**config.mk**
```make
export PLATFORM = ihp-sg13g2
export DESIGN_NAME = pcq_clks_pm_seq
export DESIGN_NICKNAME = d
export VERILOG_FILES = /design/src/rtl/pcq_clks_pm_seq.sv
export SDC_FILE = /design/constraint.sdc
export NUM_CORES = 1
export LEC_CHECK = 0
export ABC_AREA = 1
export CAP_MARGIN = 30
export CORE_AREA = 18 18 81 84
export CTS_CLUSTER_SIZE = 7
export DETAILED_ROUTE_END_ITERATION = 10
export DIE_AREA = 0 0 99 102
export DONT_BUFFER_PORTS = 1
export PLACE_DENSITY = 0.49
export SLEW_MARGIN = 20
export SYNTH_ARGS = -nofsm -noshare
export SYNTH_HDL_FRONTEND = slang
export SYNTH_SLANG_ARGS = --single-unit
export TNS_END_PERCENT = 100
```
**constraint.sdc**
```tcl
create_clock -name nclk -period 1.1 [get_ports nclk]
set_input_delay 0.22 -clock nclk [delete_from_list [all_inputs] [get_ports nclk]]
set_output_delay 0.22 -clock nclk [all_outputs]
set_load 0.05 [all_outputs]
```
**src/rtl/pcq_clks_pm_seq.sv**
```systemverilog
// Power-management thold sequencer: quiesce, ccflush disable, settle, raise tholds.
// Optional quiesce timeout under macro PCQ_PM_QUIESCE_TIMEOUT_EN.
`ifndef NCLK_WIDTH
`define NCLK_WIDTH 2
`endif

module pcq_clks_pm_seq #(
  parameter int THREADS        = 2,
  parameter int SETTLE_CYCLES  = 8,
  parameter int WAKE_CYCLES    = 4,
  parameter int CNT_WIDTH      = 4,
  parameter int TIMEOUT_CYCLES = 255,
  parameter int TO_WIDTH       = 8
) (
  input  logic [`NCLK_WIDTH-1:0] nclk,
  input  logic [THREADS-1:0]     pm_sleep_req,
  input  logic                   pm_quiesced,
  input  logic                   rg_ck_fast_xstop,
  input  logic                   lbist_en_dc,
  input  logic                   gsd_test_enable_dc,
  output logic                   ct_ck_pm_ccflush_disable,
  output logic                   ct_ck_pm_raise_tholds,
  output logic [THREADS-1:0]     pm_sleep_ack,
  output logic                   pm_timeout_err,
  output logic [2:0]             pm_state
);

  typedef enum logic [2:0] {
    S_RUN      = 3'b000,
    S_QUIESCE  = 3'b001,
    S_FLUSHDIS = 3'b010,
    S_SLEEP    = 3'b011,
    S_WAKE     = 3'b100
  } state_t;

  logic w_clk;
  logic w_rst;
  assign w_clk = nclk[0];
  assign w_rst = nclk[1];

  state_t               r_state;
  state_t               w_state_nxt;
  logic [CNT_WIDTH-1:0] r_cnt;
  logic [CNT_WIDTH-1:0] w_cnt_nxt;
  logic                 w_sleep_all;
  logic                 w_ovr;
  logic                 w_to_fire;
  logic                 w_entry_ok;

  logic                 r_ccf;
  logic                 r_thold;
  logic [THREADS-1:0]   r_ack;

  assign w_sleep_all = &pm_sleep_req;
  assign w_ovr       = lbist_en_dc | gsd_test_enable_dc;

`ifdef PCQ_PM_QUIESCE_TIMEOUT_EN
  logic [TO_WIDTH-1:0] r_to_cnt;
  logic                r_to_blk;
  logic                r_err;

  assign w_to_fire = ~w_ovr & (r_state == S_QUIESCE) & w_sleep_all &
                     ~pm_quiesced &
                     (r_to_cnt == TO_WIDTH'(TIMEOUT_CYCLES - 1));
  // After a timeout, a fresh sleep_all edge is needed to retry.
  assign w_entry_ok = ~r_to_blk;

  always_ff @(posedge w_clk or posedge w_rst) begin
    if (w_rst) begin
      r_to_cnt <= '0;
      r_to_blk <= 1'b0;
      r_err    <= 1'b0;
    end else begin
      if (w_ovr || (r_state != S_QUIESCE))
        r_to_cnt <= '0;
      else
        r_to_cnt <= r_to_cnt + 1'b1;
      if (!w_sleep_all)
        r_to_blk <= 1'b0;
      else if (w_to_fire)
        r_to_blk <= 1'b1;
      r_err <= w_to_fire;
    end
  end

  assign pm_timeout_err = r_err;
`else
  assign w_to_fire      = 1'b0;
  assign w_entry_ok     = 1'b1;
  assign pm_timeout_err = 1'b0;
`endif

  always_comb begin
    w_state_nxt = r_state;
    w_cnt_nxt   = r_cnt;
    if (w_ovr) begin
      w_state_nxt = S_RUN;
      w_cnt_nxt   = '0;
    end else begin
      case (r_state)
        S_RUN: begin
          if (w_sleep_all && !rg_ck_fast_xstop && w_entry_ok)
            w_state_nxt = S_QUIESCE;
        end
        S_QUIESCE: begin
          if (!w_sleep_all) begin
            w_state_nxt = S_RUN;
          end else if (pm_quiesced) begin
            w_state_nxt = S_FLUSHDIS;
            w_cnt_nxt   = CNT_WIDTH'(SETTLE_CYCLES - 1);
          end else if (w_to_fire) begin
            w_state_nxt = S_RUN;
          end
        end
        S_FLUSHDIS: begin
          if (!w_sleep_all) begin
            w_state_nxt = S_RUN;
            w_cnt_nxt   = '0;
          end else if (r_cnt == '0) begin
            w_state_nxt = S_SLEEP;
          end else begin
            w_cnt_nxt = r_cnt - 1'b1;
          end
        end
        S_SLEEP: begin
          if (!w_sleep_all) begin
            w_state_nxt = S_WAKE;
            w_cnt_nxt   = CNT_WIDTH'(WAKE_CYCLES - 1);
          end
        end
        S_WAKE: begin
          if (r_cnt == '0)
            w_state_nxt = S_RUN;
          else
            w_cnt_nxt = r_cnt - 1'b1;
        end
        default: begin
          w_state_nxt = S_RUN;
          w_cnt_nxt   = '0;
        end
      endcase
    end
  end

  // Outputs decode the next state so they align with r_state.
  always_ff @(posedge w_clk or posedge w_rst) begin
    if (w_rst) begin
      r_state <= S_RUN;
      r_cnt   <= '0;
      r_ccf   <= 1'b0;
      r_thold <= 1'b0;
      r_ack   <= '0;
    end else begin
      r_state <= w_state_nxt;
      r_cnt   <= w_cnt_nxt;
      r_ccf   <= (w_state_nxt == S_FLUSHDIS) |
                 (w_state_nxt == S_SLEEP) |
                 (w_state_nxt == S_WAKE);
      r_thold <= (w_state_nxt == S_SLEEP);
      r_ack   <= {THREADS{w_state_nxt == S_SLEEP}};
    end
  end

  assign ct_ck_pm_ccflush_disable = r_ccf;
  assign ct_ck_pm_raise_tholds    = r_thold;
  assign pm_sleep_ack             = r_ack;
  assign pm_state                 = r_state;

endmodule

```
==> run_results.csv, run 1 <==
group,metric,value,unit
floorplan,pin_count,16,
drt,post_dr_wirelength_cell,18.8,µm
setup_path,timing_worst_setup_path_type,"reg2reg",
pwr,power.density_cell_area,807,nW/µm²
setup_path,timing.critical_path.arrival,0.96,ns
drt,metal3WireLength,811,µm
logic_synthesis,postSynthCellCount,77,
floorplan,dieWidth,99,µm
clock_tree,clkTransAtPathRegs,0.06,ns
logic_synthesis,synth_largest_area_cell,"dfrbpq_1",
logic_synthesis,ys_seq_elements,9,
drt,metal2Wirelength,861,µm
logic_synthesis,post_synth.cell_area_avg,13.0,µm²
timing,fin_ws,0.179,ns
timing,rsz_0062_raised_after_global_routing,"no",
logic_synthesis,yosysSeqAreaShare,43.9,%
drt,postRouteWirelength,1790,µm
pwr,cellLeakagePower,178,nW
setup_path,worst-path-max-fanout,5,
global_routing,globalRoute.totalOverflow,0,
floorplan,core_area,4010,µm²
pwr,power.share.switching,24.8,%
floorplan,die_h,102,µm
drt,route.detailed.drc,0,
outcome,outcome,"finished clean",
timing,pins_over_their_fanout_limit,0,
drt,drt_first_pass_iters,4,
pwr,vdd.ir_drop.worst,5.26,mV
pwr,total_internal_power,688,µW
setup_path,reg_to_reg_slack_setup,0.18,ns
drt,detail_route.vias_per_cell,5.24,
clock_tree,cts_resized,0,
logic_synthesis,synth_area_leaders,"dfrbpq_1 44%, nand2_1 11%, nand3_1 11%, inv_1 5.4%, nand2_2 4.3%",
finish,antenna_cells,0,
timing,timing.fmax,1090,MHz
timing,slew_viol_final,0,
pwr,design_power_total,915,µW
place,preCtsSetupSlack,0.203,ns
global_routing,grt_start_max_net_pins,8,
floorplan,initial_core_util,25.0,%
logic_synthesis,area_of_the_mapped_netlist,1000,µm²
finish,final_net_count,103,
drt,dr_wl_metal4,117,µm
pwr,comb_power_share,2.2,%
timing,timing_hold_violations_final,0,
pwr,power.sequential.fraction,59.4,%
logic_synthesis,synthesized_net_count,85,
timing,final.setup.tns,0,ns
global_routing,grt_usage,3.05,%
global_routing,first_global_vias,525,
timing,tightestPinTransition,0.225,ns
logic_synthesis,ys_warn_count,1,
floorplan,rows,17,
logic_synthesis,post-synth-top-count-cell,"nand2_1",
place,detailed_placement_hpwl,1350,µm
setup_path,worst_setup_path_end_kind,"register",
logic_synthesis,ys_top_cells_by_count,"15 x nand2_1, 12 x nand3_1, 10 x inv_1",
logic_synthesis,synth_ff_type,"dfrbpq_1",
timing,max_slew_headroom,91.0,%
global_routing,antenna_found_initial,0,
setup_path,crit_slowest_cell,"dfrbpq_1",
place,final_replace_weighted_congestion,0.489,
finish,finalCoreUtilization,28.3,%
setup_path,crit_family,"simple AND/OR/NAND/NOR gates",
timing,fin_worst_hold_slack,0.198,ns
clock_tree,post_cts.repair.setup_buffers,0,
finish,num-fill-cells,301,
finish,flow.area_growth_from_synthesis,13.0,%
setup_path,cp_data_required_time,1.13,ns
place,buffer_ports.inserted,0,
floorplan,well_tap_count,0,
setup_path,cp.buffers_inverters,2,
timing,layout_min_cycle_time,0.921,ns
setup_path,critPathMostFrequentCell,"nand3_1",
setup_path,slowest_delay,0.22,ns
clock_tree,clkLatencyLatePin,0.16,ns
place,dp_cells,79,
clock_tree,cts_hold_buffers,0,
setup_path,critPathLaunchType,"register",
clock_tree,tritoncts_clock_tree,"done",
floorplan,die-area,10100,µm²
place,detailed_place.area,1030,µm²
finish,post_route_cells_drive_above_1_share,20.0,%
timing,fin_worst_skew,0.00248,ns
timing,setup_violations,0,
logic_synthesis,post-synth-top-area-fraction,43.9,%
global_routing,grt_pass1_wl,2890,µm
finish,non_filler_cell_area_final,1130,µm²
run,drv_cap,0,
pwr,clock_power_share,38.3,%
pwr,switching_power_total,227,µW
finish,stdcell_count,95,
drt,drt-initial-drc-count,44,
drt,number_of_nets_with_antenna_violations_after_detailed_routing,0,
timing,final.period_utilization,83.8,%
setup_path,timing.critical_path.cells,"inv_2, nor2_2, nand3_1, nand3_1, buf_1, nand2_1, a21oi_1",
min_path,worst_hold_path_type,"in2reg",
logic_synthesis,number_of_distinct_library_cell_variants_in_the_gate_level_netlist_after_synthesis,18,
drt,dr_total_vias,498,
registers in the layout, indices dropped and copies added, names as in the netlist:
signal and count:
pm_state 3, ct_ck_pm_ccflush_disable 1, r_cnt 4, pm_sleep_ack 1
layout make-up:
class | count | area, µm² | share of cell area, %
clock inverters | 11 | 59.9 | 5.28
clock buffers | 6 | 54.4 | 4.80
inverters | 12 | 74.4 | 6.56
repair buffers | 5 | 43.5 | 3.84
multi-input cells | 51 | 454 | 40.0
flip-flops and latches | 9 | 441 | 38.9
tie cells | 1 | 7.26 | 0.640
worst reg2reg max path: stages, from the launching register on:
cell	delay [ns]
dfrbpq_1	0.22
inv_2	0.05
nor2_2	0.10
nand3_1	0.10
nand3_1	0.07
buf_1	0.12
nand2_1	0.07
a21oi_1	0.07
layer usage:
| metal | vias to the layer above | share of wire [%] | GRT usage (%) |
|---|---|---|---|
| Metal5 | - | 0 | 0 |
| Metal4 | 0 | 6.5 | 0 |
| Metal3 | 8 | 45 | 4.16 |
| Metal2 | 214 | 48 | 8.46 |
| Metal1 | 276 | - | - |
path summary, 6_finish.rpt:
kind	startpoint	end	depth (start not counted)
min	pm_quiesced	pm_state[1]	2
min in group asynchronous	nclk[1]	pm_sleep_ack[0]	3
max	pm_state[1]	r_cnt[3]	7
max in group asynchronous	nclk[1]	r_cnt[1]	3
max reg2reg	pm_state[1]	r_cnt[3]	7
min reg2reg	r_cnt[3]	r_cnt[3]	2
power groups by stage:
stage	Clock (mW)	Sequential, mW	Combinational [mW]
floorplan	0.0637	0.554	0.0165
global placement	0.0637	0.553	0.0204
detailed placement	0.0637	0.553	0.0203
CTS	0.366	0.543	0.0203
global route	0.418	0.542	0.0226
finish	0.351	0.544	0.0205
cells in the final DEF (no fill, tap or decap):
cell / count
dfrbpq_1: 9
nand3_1: 12
xnor2_1: 1
buf_2: 6
nand2_1: 15
nor2b_1: 1
buf_4: 1
nor2_1: 5
inv_2: 2
tielo: 1
buf_1: 4
nand2_2: 4
nor3_2: 1
nand2b_1: 2
o21ai_1: 1
nor2_2: 4
a21oi_1: 4
nor3_1: 1
inv_1: 20
inv_4: 1
logic make-up (layout without fill, tap and decap cells):
group | after synthesis | count (layout) | synth area share (%)
flip-flops | 9 | 9 | 43.9
XOR/XNOR | 1 | 1 | 1.45
buffers and inverters | 16 | 34 | 10.1
other | 1 | 1 | 0.723
AND/OR/NAND/NOR | 45 | 45 | 39.2
AO/OA/AOI/OAI | 5 | 5 | 4.52
No activity file was read; power rests on OpenSTA's default activity.
==> run 2: changes to the inputs <==
--- a/config.mk
+++ b/config.mk
@@ -12,7 +12,7 @@
 export DETAILED_ROUTE_END_ITERATION = 10
 export DIE_AREA = 0 0 99 102
 export DONT_BUFFER_PORTS = 1
-export PLACE_DENSITY = 0.49
+export PLACE_DENSITY = 0.51
 export SLEW_MARGIN = 20
 export SYNTH_ARGS = -nofsm -noshare
 export SYNTH_HDL_FRONTEND = slang
==> constraint.sdc (replaced) <==
create_clock -name nclk -period 0.8 [get_ports nclk]
set_input_delay 0.16 -clock nclk [delete_from_list [all_inputs] [get_ports nclk]]
set_output_delay 0.16 -clock nclk [all_outputs]
set_load 0.05 [all_outputs]
==> run_results.csv, run 2 (synthesis gave the netlist of run 1 again) <==
group,metric,value,unit
timing,slew_viol_final,0,
drt,route.detailed.drc,0,
global_routing,grt_start_max_net_pins,6,
place,buffer_ports.inserted,0,
clock_tree,clkTransAtPathRegs,0.06,ns
pwr,power.sequential.fraction,59.0,%
finish,most_common_cell_after_layout_fill_and_taps_aside,"inv_1",
finish,antenna_cells,0,
drt,postRouteWirelength,1990,µm
global_routing,globalRoute.totalOverflow,0,
finish,flip_flop_count_of_the_largest_register_after_layout,4,
pwr,power.density_cell_area,947,nW/µm²
floorplan,core_area,4010,µm²
setup_path,worst-path-max-fanout,4,
global_routing,grt.metal2_usage,9.78,%
timing,max_slew_headroom,91.2,%
outcome,violations_in_the_final_reports,"setup timing",
min_path,holdPathStages,3,
timing,pins_over_their_fanout_limit,0,
finish,num-fill-cells,285,
pwr,design_power_total,1.27,mW
setup_path,cp.buffers_inverters,2,
drt,detail_route.vias_per_cell,5.07,
floorplan,die-area,10100,µm²
outcome,outcome,"finished, violations left",
pwr,total_internal_power,952,µW
drt,number_of_nets_with_antenna_violations_after_detailed_routing,0,
setup_path,timing.critical_path.arrival,0.90,ns
setup_path,path_depth,8,
global_routing,metal3_usage,4.53,%
place,detailed_placement_hpwl,1510,µm
timing,timing.fmax,1150,MHz
drt,drt-initial-drc-count,57,
timing,final.period_utilization,108,%
setup_path,worstRegToRegCells,8,
floorplan,well_tap_count,0,
timing,fin_worst_hold_slack,0.151,ns
finish,post_route_cells_drive_above_1_share,33.9,%
finish,most_frequent_cells_in_the_layout,"18 x inv_1, 16 x buf_1, 13 x nand2_1",
place,dp_cells,90,
min_path,worst_hold_path_type,"in2reg",
global_routing,first_global_vias,579,
drt,metal3WireLength,806,µm
drt,dr_wl_metal4,52,µm
place,final_replace_weighted_congestion,0.484,
finish,max_flop_register,"r_cnt",
clock_tree,clkLatencyLatePin,0.16,ns
global_routing,metal4_usage,0,%
floorplan,die_h,102,µm
setup_path,worst_setup_path_end_kind,"register",
setup_path,timing.critical_path.cells,"inv_2, nand2_2, nor2_2, nand2_2, nand3_1, buf_1, nand2_1, a21oi_1",
pwr,clock_power_share,38.2,%
timing,fin_worst_skew,0.00359,ns
floorplan,pin_count,16,
pwr,switching_power_total,317,µW
floorplan,dieWidth,99,µm
global_routing,antenna_found_initial,0,
drt,metal2Wirelength,1140,µm
timing,timing_hold_violations_final,0,
global_routing,grt_pass1_wl,3480,µm
setup_path,timing_worst_setup_path_type,"reg2reg",
pwr,vdd.ir_drop.worst,3.04,mV
global_routing,grt_usage,3.44,%
clock_tree,tritoncts_clock_tree,"done",
finish,final_net_count,120,
run,drv_cap,0,
floorplan,initial_core_util,25.0,%
finish,flow.area_growth_from_synthesis,33.5,%
finish,stdcell_count,112,
finish,finalCoreUtilization,33.4,%
floorplan,rows,17,
pwr,cellLeakagePower,169,nW
drt,dr_total_vias,568,
pwr,power.share.switching,25.0,%
timing,rsz_0062_raised_after_global_routing,"yes",
drt,drt_first_pass_iters,4,
timing,layout_min_cycle_time,0.867,ns
setup_path,critPathMostFrequentCell,"nand2_2",
setup_path,slowest_delay,0.21,ns
setup_path,cp_data_required_time,0.84,ns
setup_path,critPathLaunchType,"register",
timing,setup_violations,5,
setup_path,crit_slowest_cell,"dfrbpq_2",
global_routing,top_usage_layer,"Metal2",
timing,tightestPinTransition,0.220,ns
timing,fin_ws,-0.0667,ns
drt,post_dr_wirelength_cell,17.8,µm
pwr,comb_power_share,2.8,%
setup_path,crit_family,"simple AND/OR/NAND/NOR gates",
==> run 2: cell count changes in the layout (fill, tap and decap cells not counted), sizes merged <==
cell  before  now
buf       11   28
==> run 2: repair_timing <==
item / CTS / global route
hold buffers: 0 / 0
pin swaps: 6 / 8
setup buffers: 3 / 5
setup endpoints to repair: 8 / 7
gates resized for setup: 6 / 13
==> run 2: area by class of cell <==
| class | count | area (µm²) | area share [%] |
|---|---|---|---|
| Clock buffer | 6 | 54.4 | 4.07 |
| Inverter | 12 | 85.3 | 6.37 |
| Timing Repair Buffer | 22 | 191 | 14.2 |
| Multi-Input combinational cell | 51 | 495 | 37.0 |
| Sequential cell | 9 | 446 | 33.3 |
| Clock inverter | 11 | 59.9 | 4.47 |
| Tie cell | 1 | 7.26 | 0.542 |
==> run 2: metrics by stage <==
step	worst slack, ns	area, µm²	setup TNS [ns]
final	-0.0667	1340	-0.231
after global routing	-0.175	1340	-0.843
after CTS	-0.0616	1270	-0.200
after detailed placement	-0.0839	1110	-0.230
after global placement	-0.0500	1110	-0.129
after floorplan	-0.0772	1010	-0.253
==> run 2: worst paths after layout <==
path | startpoint | end | slack, ns
max | pm_state[2] | r_cnt[3] | -0.07
min | gsd_test_enable_dc | pm_state[0] | 0.15
max reg2reg | pm_state[2] | r_cnt[3] | -0.07
min reg2reg | r_cnt[3] | r_cnt[3] | 0.29
max in group asynchronous | nclk[1] | pm_state[1] | 0.23
min in group asynchronous | nclk[1] | r_cnt[3] | 0.54
==> run 2: metal layers <==
| metal | vias to the layer above | share of wire [%] |
|---|---|---|
| Metal1 | 315 | - |
| Metal4 | 0 | 2.6 |
| Metal3 | 10 | 40 |
| Metal5 | - | 0 |
| Metal2 | 243 | 57 |
==> run 2: tightest hold or removal path, cell delays in order <==
cell and delay (ns):
nor2_2 0.02, nand2_1 0.06, nor2_1 0.04
==> run 2: power by group through the flow <==
| stage | registers, mW | logic [mW] | clock network, mW |
|---|---|---|---|
| 3_5_place_dp | 0.761 | 0.0310 | 0.0878 |
| 3_3_place_gp | 0.761 | 0.0310 | 0.0878 |
| 5_1_grt | 0.746 | 0.0399 | 0.565 |
| 2_1_floorplan | 0.763 | 0.0227 | 0.0878 |
| 6_report | 0.749 | 0.0356 | 0.484 |
| 4_1_cts | 0.748 | 0.0332 | 0.492 |
==> run 3: changes to the inputs <==
--- a/config.mk
+++ b/config.mk
@@ -13,6 +13,7 @@
 export DIE_AREA = 0 0 99 102
 export DONT_BUFFER_PORTS = 1
 export PLACE_DENSITY = 0.51
+export SKIP_CTS_REPAIR_TIMING = 1
 export SLEW_MARGIN = 20
 export SYNTH_ARGS = -nofsm -noshare
 export SYNTH_HDL_FRONTEND = slang
==> run_results.csv, run 3 (synthesis gave the netlist of run 1 again) <==
group,metric,value,unit
place,detailed_placement_hpwl,1510,µm
drt,number_of_nets_with_antenna_violations_after_detailed_routing,0,
floorplan,die_h,102,µm
timing,setup_violations,7,
finish,post_route_cells_drive_above_1_share,38.6,%
drt,detail_route.vias_per_cell,4.84,
drt,post_dr_wirelength_cell,17.6,µm
timing,pins_over_their_fanout_limit,0,
timing,rsz_0062_raised_after_global_routing,"yes",
finish,stdcell_count,114,
timing,max_slew_headroom,91.2,%
place,detailed_place.area,1110,µm²
finish,num-fill-cells,277,
timing,tightestPinTransition,0.220,ns
setup_path,critPathLaunchType,"register",
floorplan,well_tap_count,0,
place,final_replace_weighted_congestion,0.484,
finish,flow.area_growth_from_synthesis,37.3,%
floorplan,dieWidth,99,µm
setup_path,worst_setup_path_end_kind,"register",
timing,timing_hold_violations_final,0,
clock_tree,clkLatencyLatePin,0.16,ns
finish,multiInputGateArea,512,µm²
floorplan,initial_core_util,25.0,%
timing,slew_viol_final,0,
place,preCtsSetupSlack,-0.0839,ns
global_routing,grt_start_max_net_pins,6,
timing,final.period_utilization,108,%
min_path,worst_hold_path_type,"in2reg",
finish,antenna_cells,0,
finish,non_filler_cell_area_final,1380,µm²
setup_path,cp_data_required_time,0.85,ns
timing,layout_min_cycle_time,0.866,ns
place,dp_cells,90,
global_routing,grt_pass1_wl,3380,µm
floorplan,rows,17,
global_routing,first_global_vias,561,
pwr,power.density_cell_area,920,nW/µm²
drt,dr_wl_metal4,59,µm
setup_path,worst-path-max-fanout,3,
drt,route.detailed.drc,0,
drt,metal2Wirelength,1140,µm
finish,final_net_count,122,
drt,metal3WireLength,812,µm
timing,fin_worst_skew,0.00242,ns
drt,postRouteWirelength,2010,µm
finish,flip_flop_count_of_the_largest_register_after_layout,4,
timing,fin_ws,-0.0660,ns
outcome,outcome,"finished, violations left",
setup_path,timing.critical_path.arrival,0.91,ns
clock_tree,clkTransAtPathRegs,0.06,ns
clock_tree,tritoncts_clock_tree,"done",
pwr,vdd.ir_drop.worst,3.00,mV
global_routing,antenna_found_initial,0,
setup_path,timing_worst_setup_path_type,"reg2reg",
run,drv_cap,0,
drt,drt_first_pass_iters,4,
finish,sequential_cell_area,446,µm²
floorplan,core_area,4010,µm²
outcome,violations_in_the_final_reports,"setup timing",
global_routing,globalRoute.totalOverflow,0,
finish,max_flop_register,"r_cnt",
place,buffer_ports.inserted,0,
global_routing,grt_usage,3.36,%
floorplan,die-area,10100,µm²
finish,most_frequent_cells_in_the_layout,"17 x inv_1, 17 x buf_1, 12 x nand3_1",
pwr,cellLeakagePower,169,nW
drt,drt-initial-drc-count,60,
drt,dr_total_vias,552,
floorplan,pin_count,16,
timing,timing.fmax,1150,MHz
finish,finalCoreUtilization,34.3,%
[run 3: changes by cell type in the layout (fill, tap and decap cells not counted)]
cell / previous run / this run
a21oi_2: 3 / 4
nor2b_1: 1 / 0
a21oi_1: 1 / 0
buf_1: 16 / 17
nor2b_2: 0 / 1
nand2_1: 13 / 11
buf_2: 10 / 11
inv_4: 3 / 4
nand2_2: 6 / 8
inv_1: 18 / 17
[run 3: report_power, final]
part	total (mW)	internal [mW]	switching, mW
registers	0.749	0.748	0.000943
logic	0.0379	0.0126	0.0252
clock network	0.480	0.192	0.288
[run 3: cell type report]
| cell class | count | share of cell area, % |
|---|---|---|
| multi-input combinational | 51 | 37.2 |
| sequential | 9 | 32.4 |
| timing repair buffer | 24 | 15.0 |
| inverter | 12 | 6.59 |
| clock inverter | 11 | 4.35 |
| clock buffer | 6 | 3.95 |
| tie | 1 | 0.527 |
[run 3: worst paths after layout]
check | to | cells past startpoint | slack [ns] | startpoint
hold reg to reg | r_cnt[3] | 2 | 0.29 | r_cnt[3]
setup / recovery | ct_ck_pm_ccflush_disable | 7 | -0.07 | pm_state[1]
max in group asynchronous | pm_state[1] | 3 | 0.23 | nclk[1]
min in group asynchronous | r_cnt[3] | 3 | 0.54 | nclk[1]
setup reg to reg | ct_ck_pm_ccflush_disable | 7 | -0.07 | pm_state[1]
hold / removal | pm_state[0] | 3 | 0.15 | gsd_test_enable_dc
[run 3: routing by layer]
| layer | share of wire (%) | GRT usage, % | vias to the layer above |
|---|---|---|---|
| Metal1 | - | - | 314 |
| Metal2 | 57 | 9.54 | 230 |
| Metal3 | 40 | 4.42 | 8 |
| Metal4 | 2.9 | 0 | 0 |
| Metal5 | 0 | 0 | - |
[run 3: critical path: stages, from the launching register on]
cell and delay [ns]:
dfrbpq_2 0.21, inv_4 0.03, nor2_2 0.07, buf_1 0.08, buf_2 0.09, nand3_1 0.11, a21oi_2 0.08, nand2b_1 0.07
[run 3: stage by stage]
step / total power, mW / TNS [ns] / hold slack, ns
finish: 1.27 / -0.276 / 0.151
global route: 1.35 / -0.941 / 0.154
CTS: 1.27 / -0.377 / 0.141
detailed placement: 0.880 / -0.230 / 0.268
global placement: 0.880 / -0.129 / 0.261
floorplan: 0.873 / -0.253 / 0.249
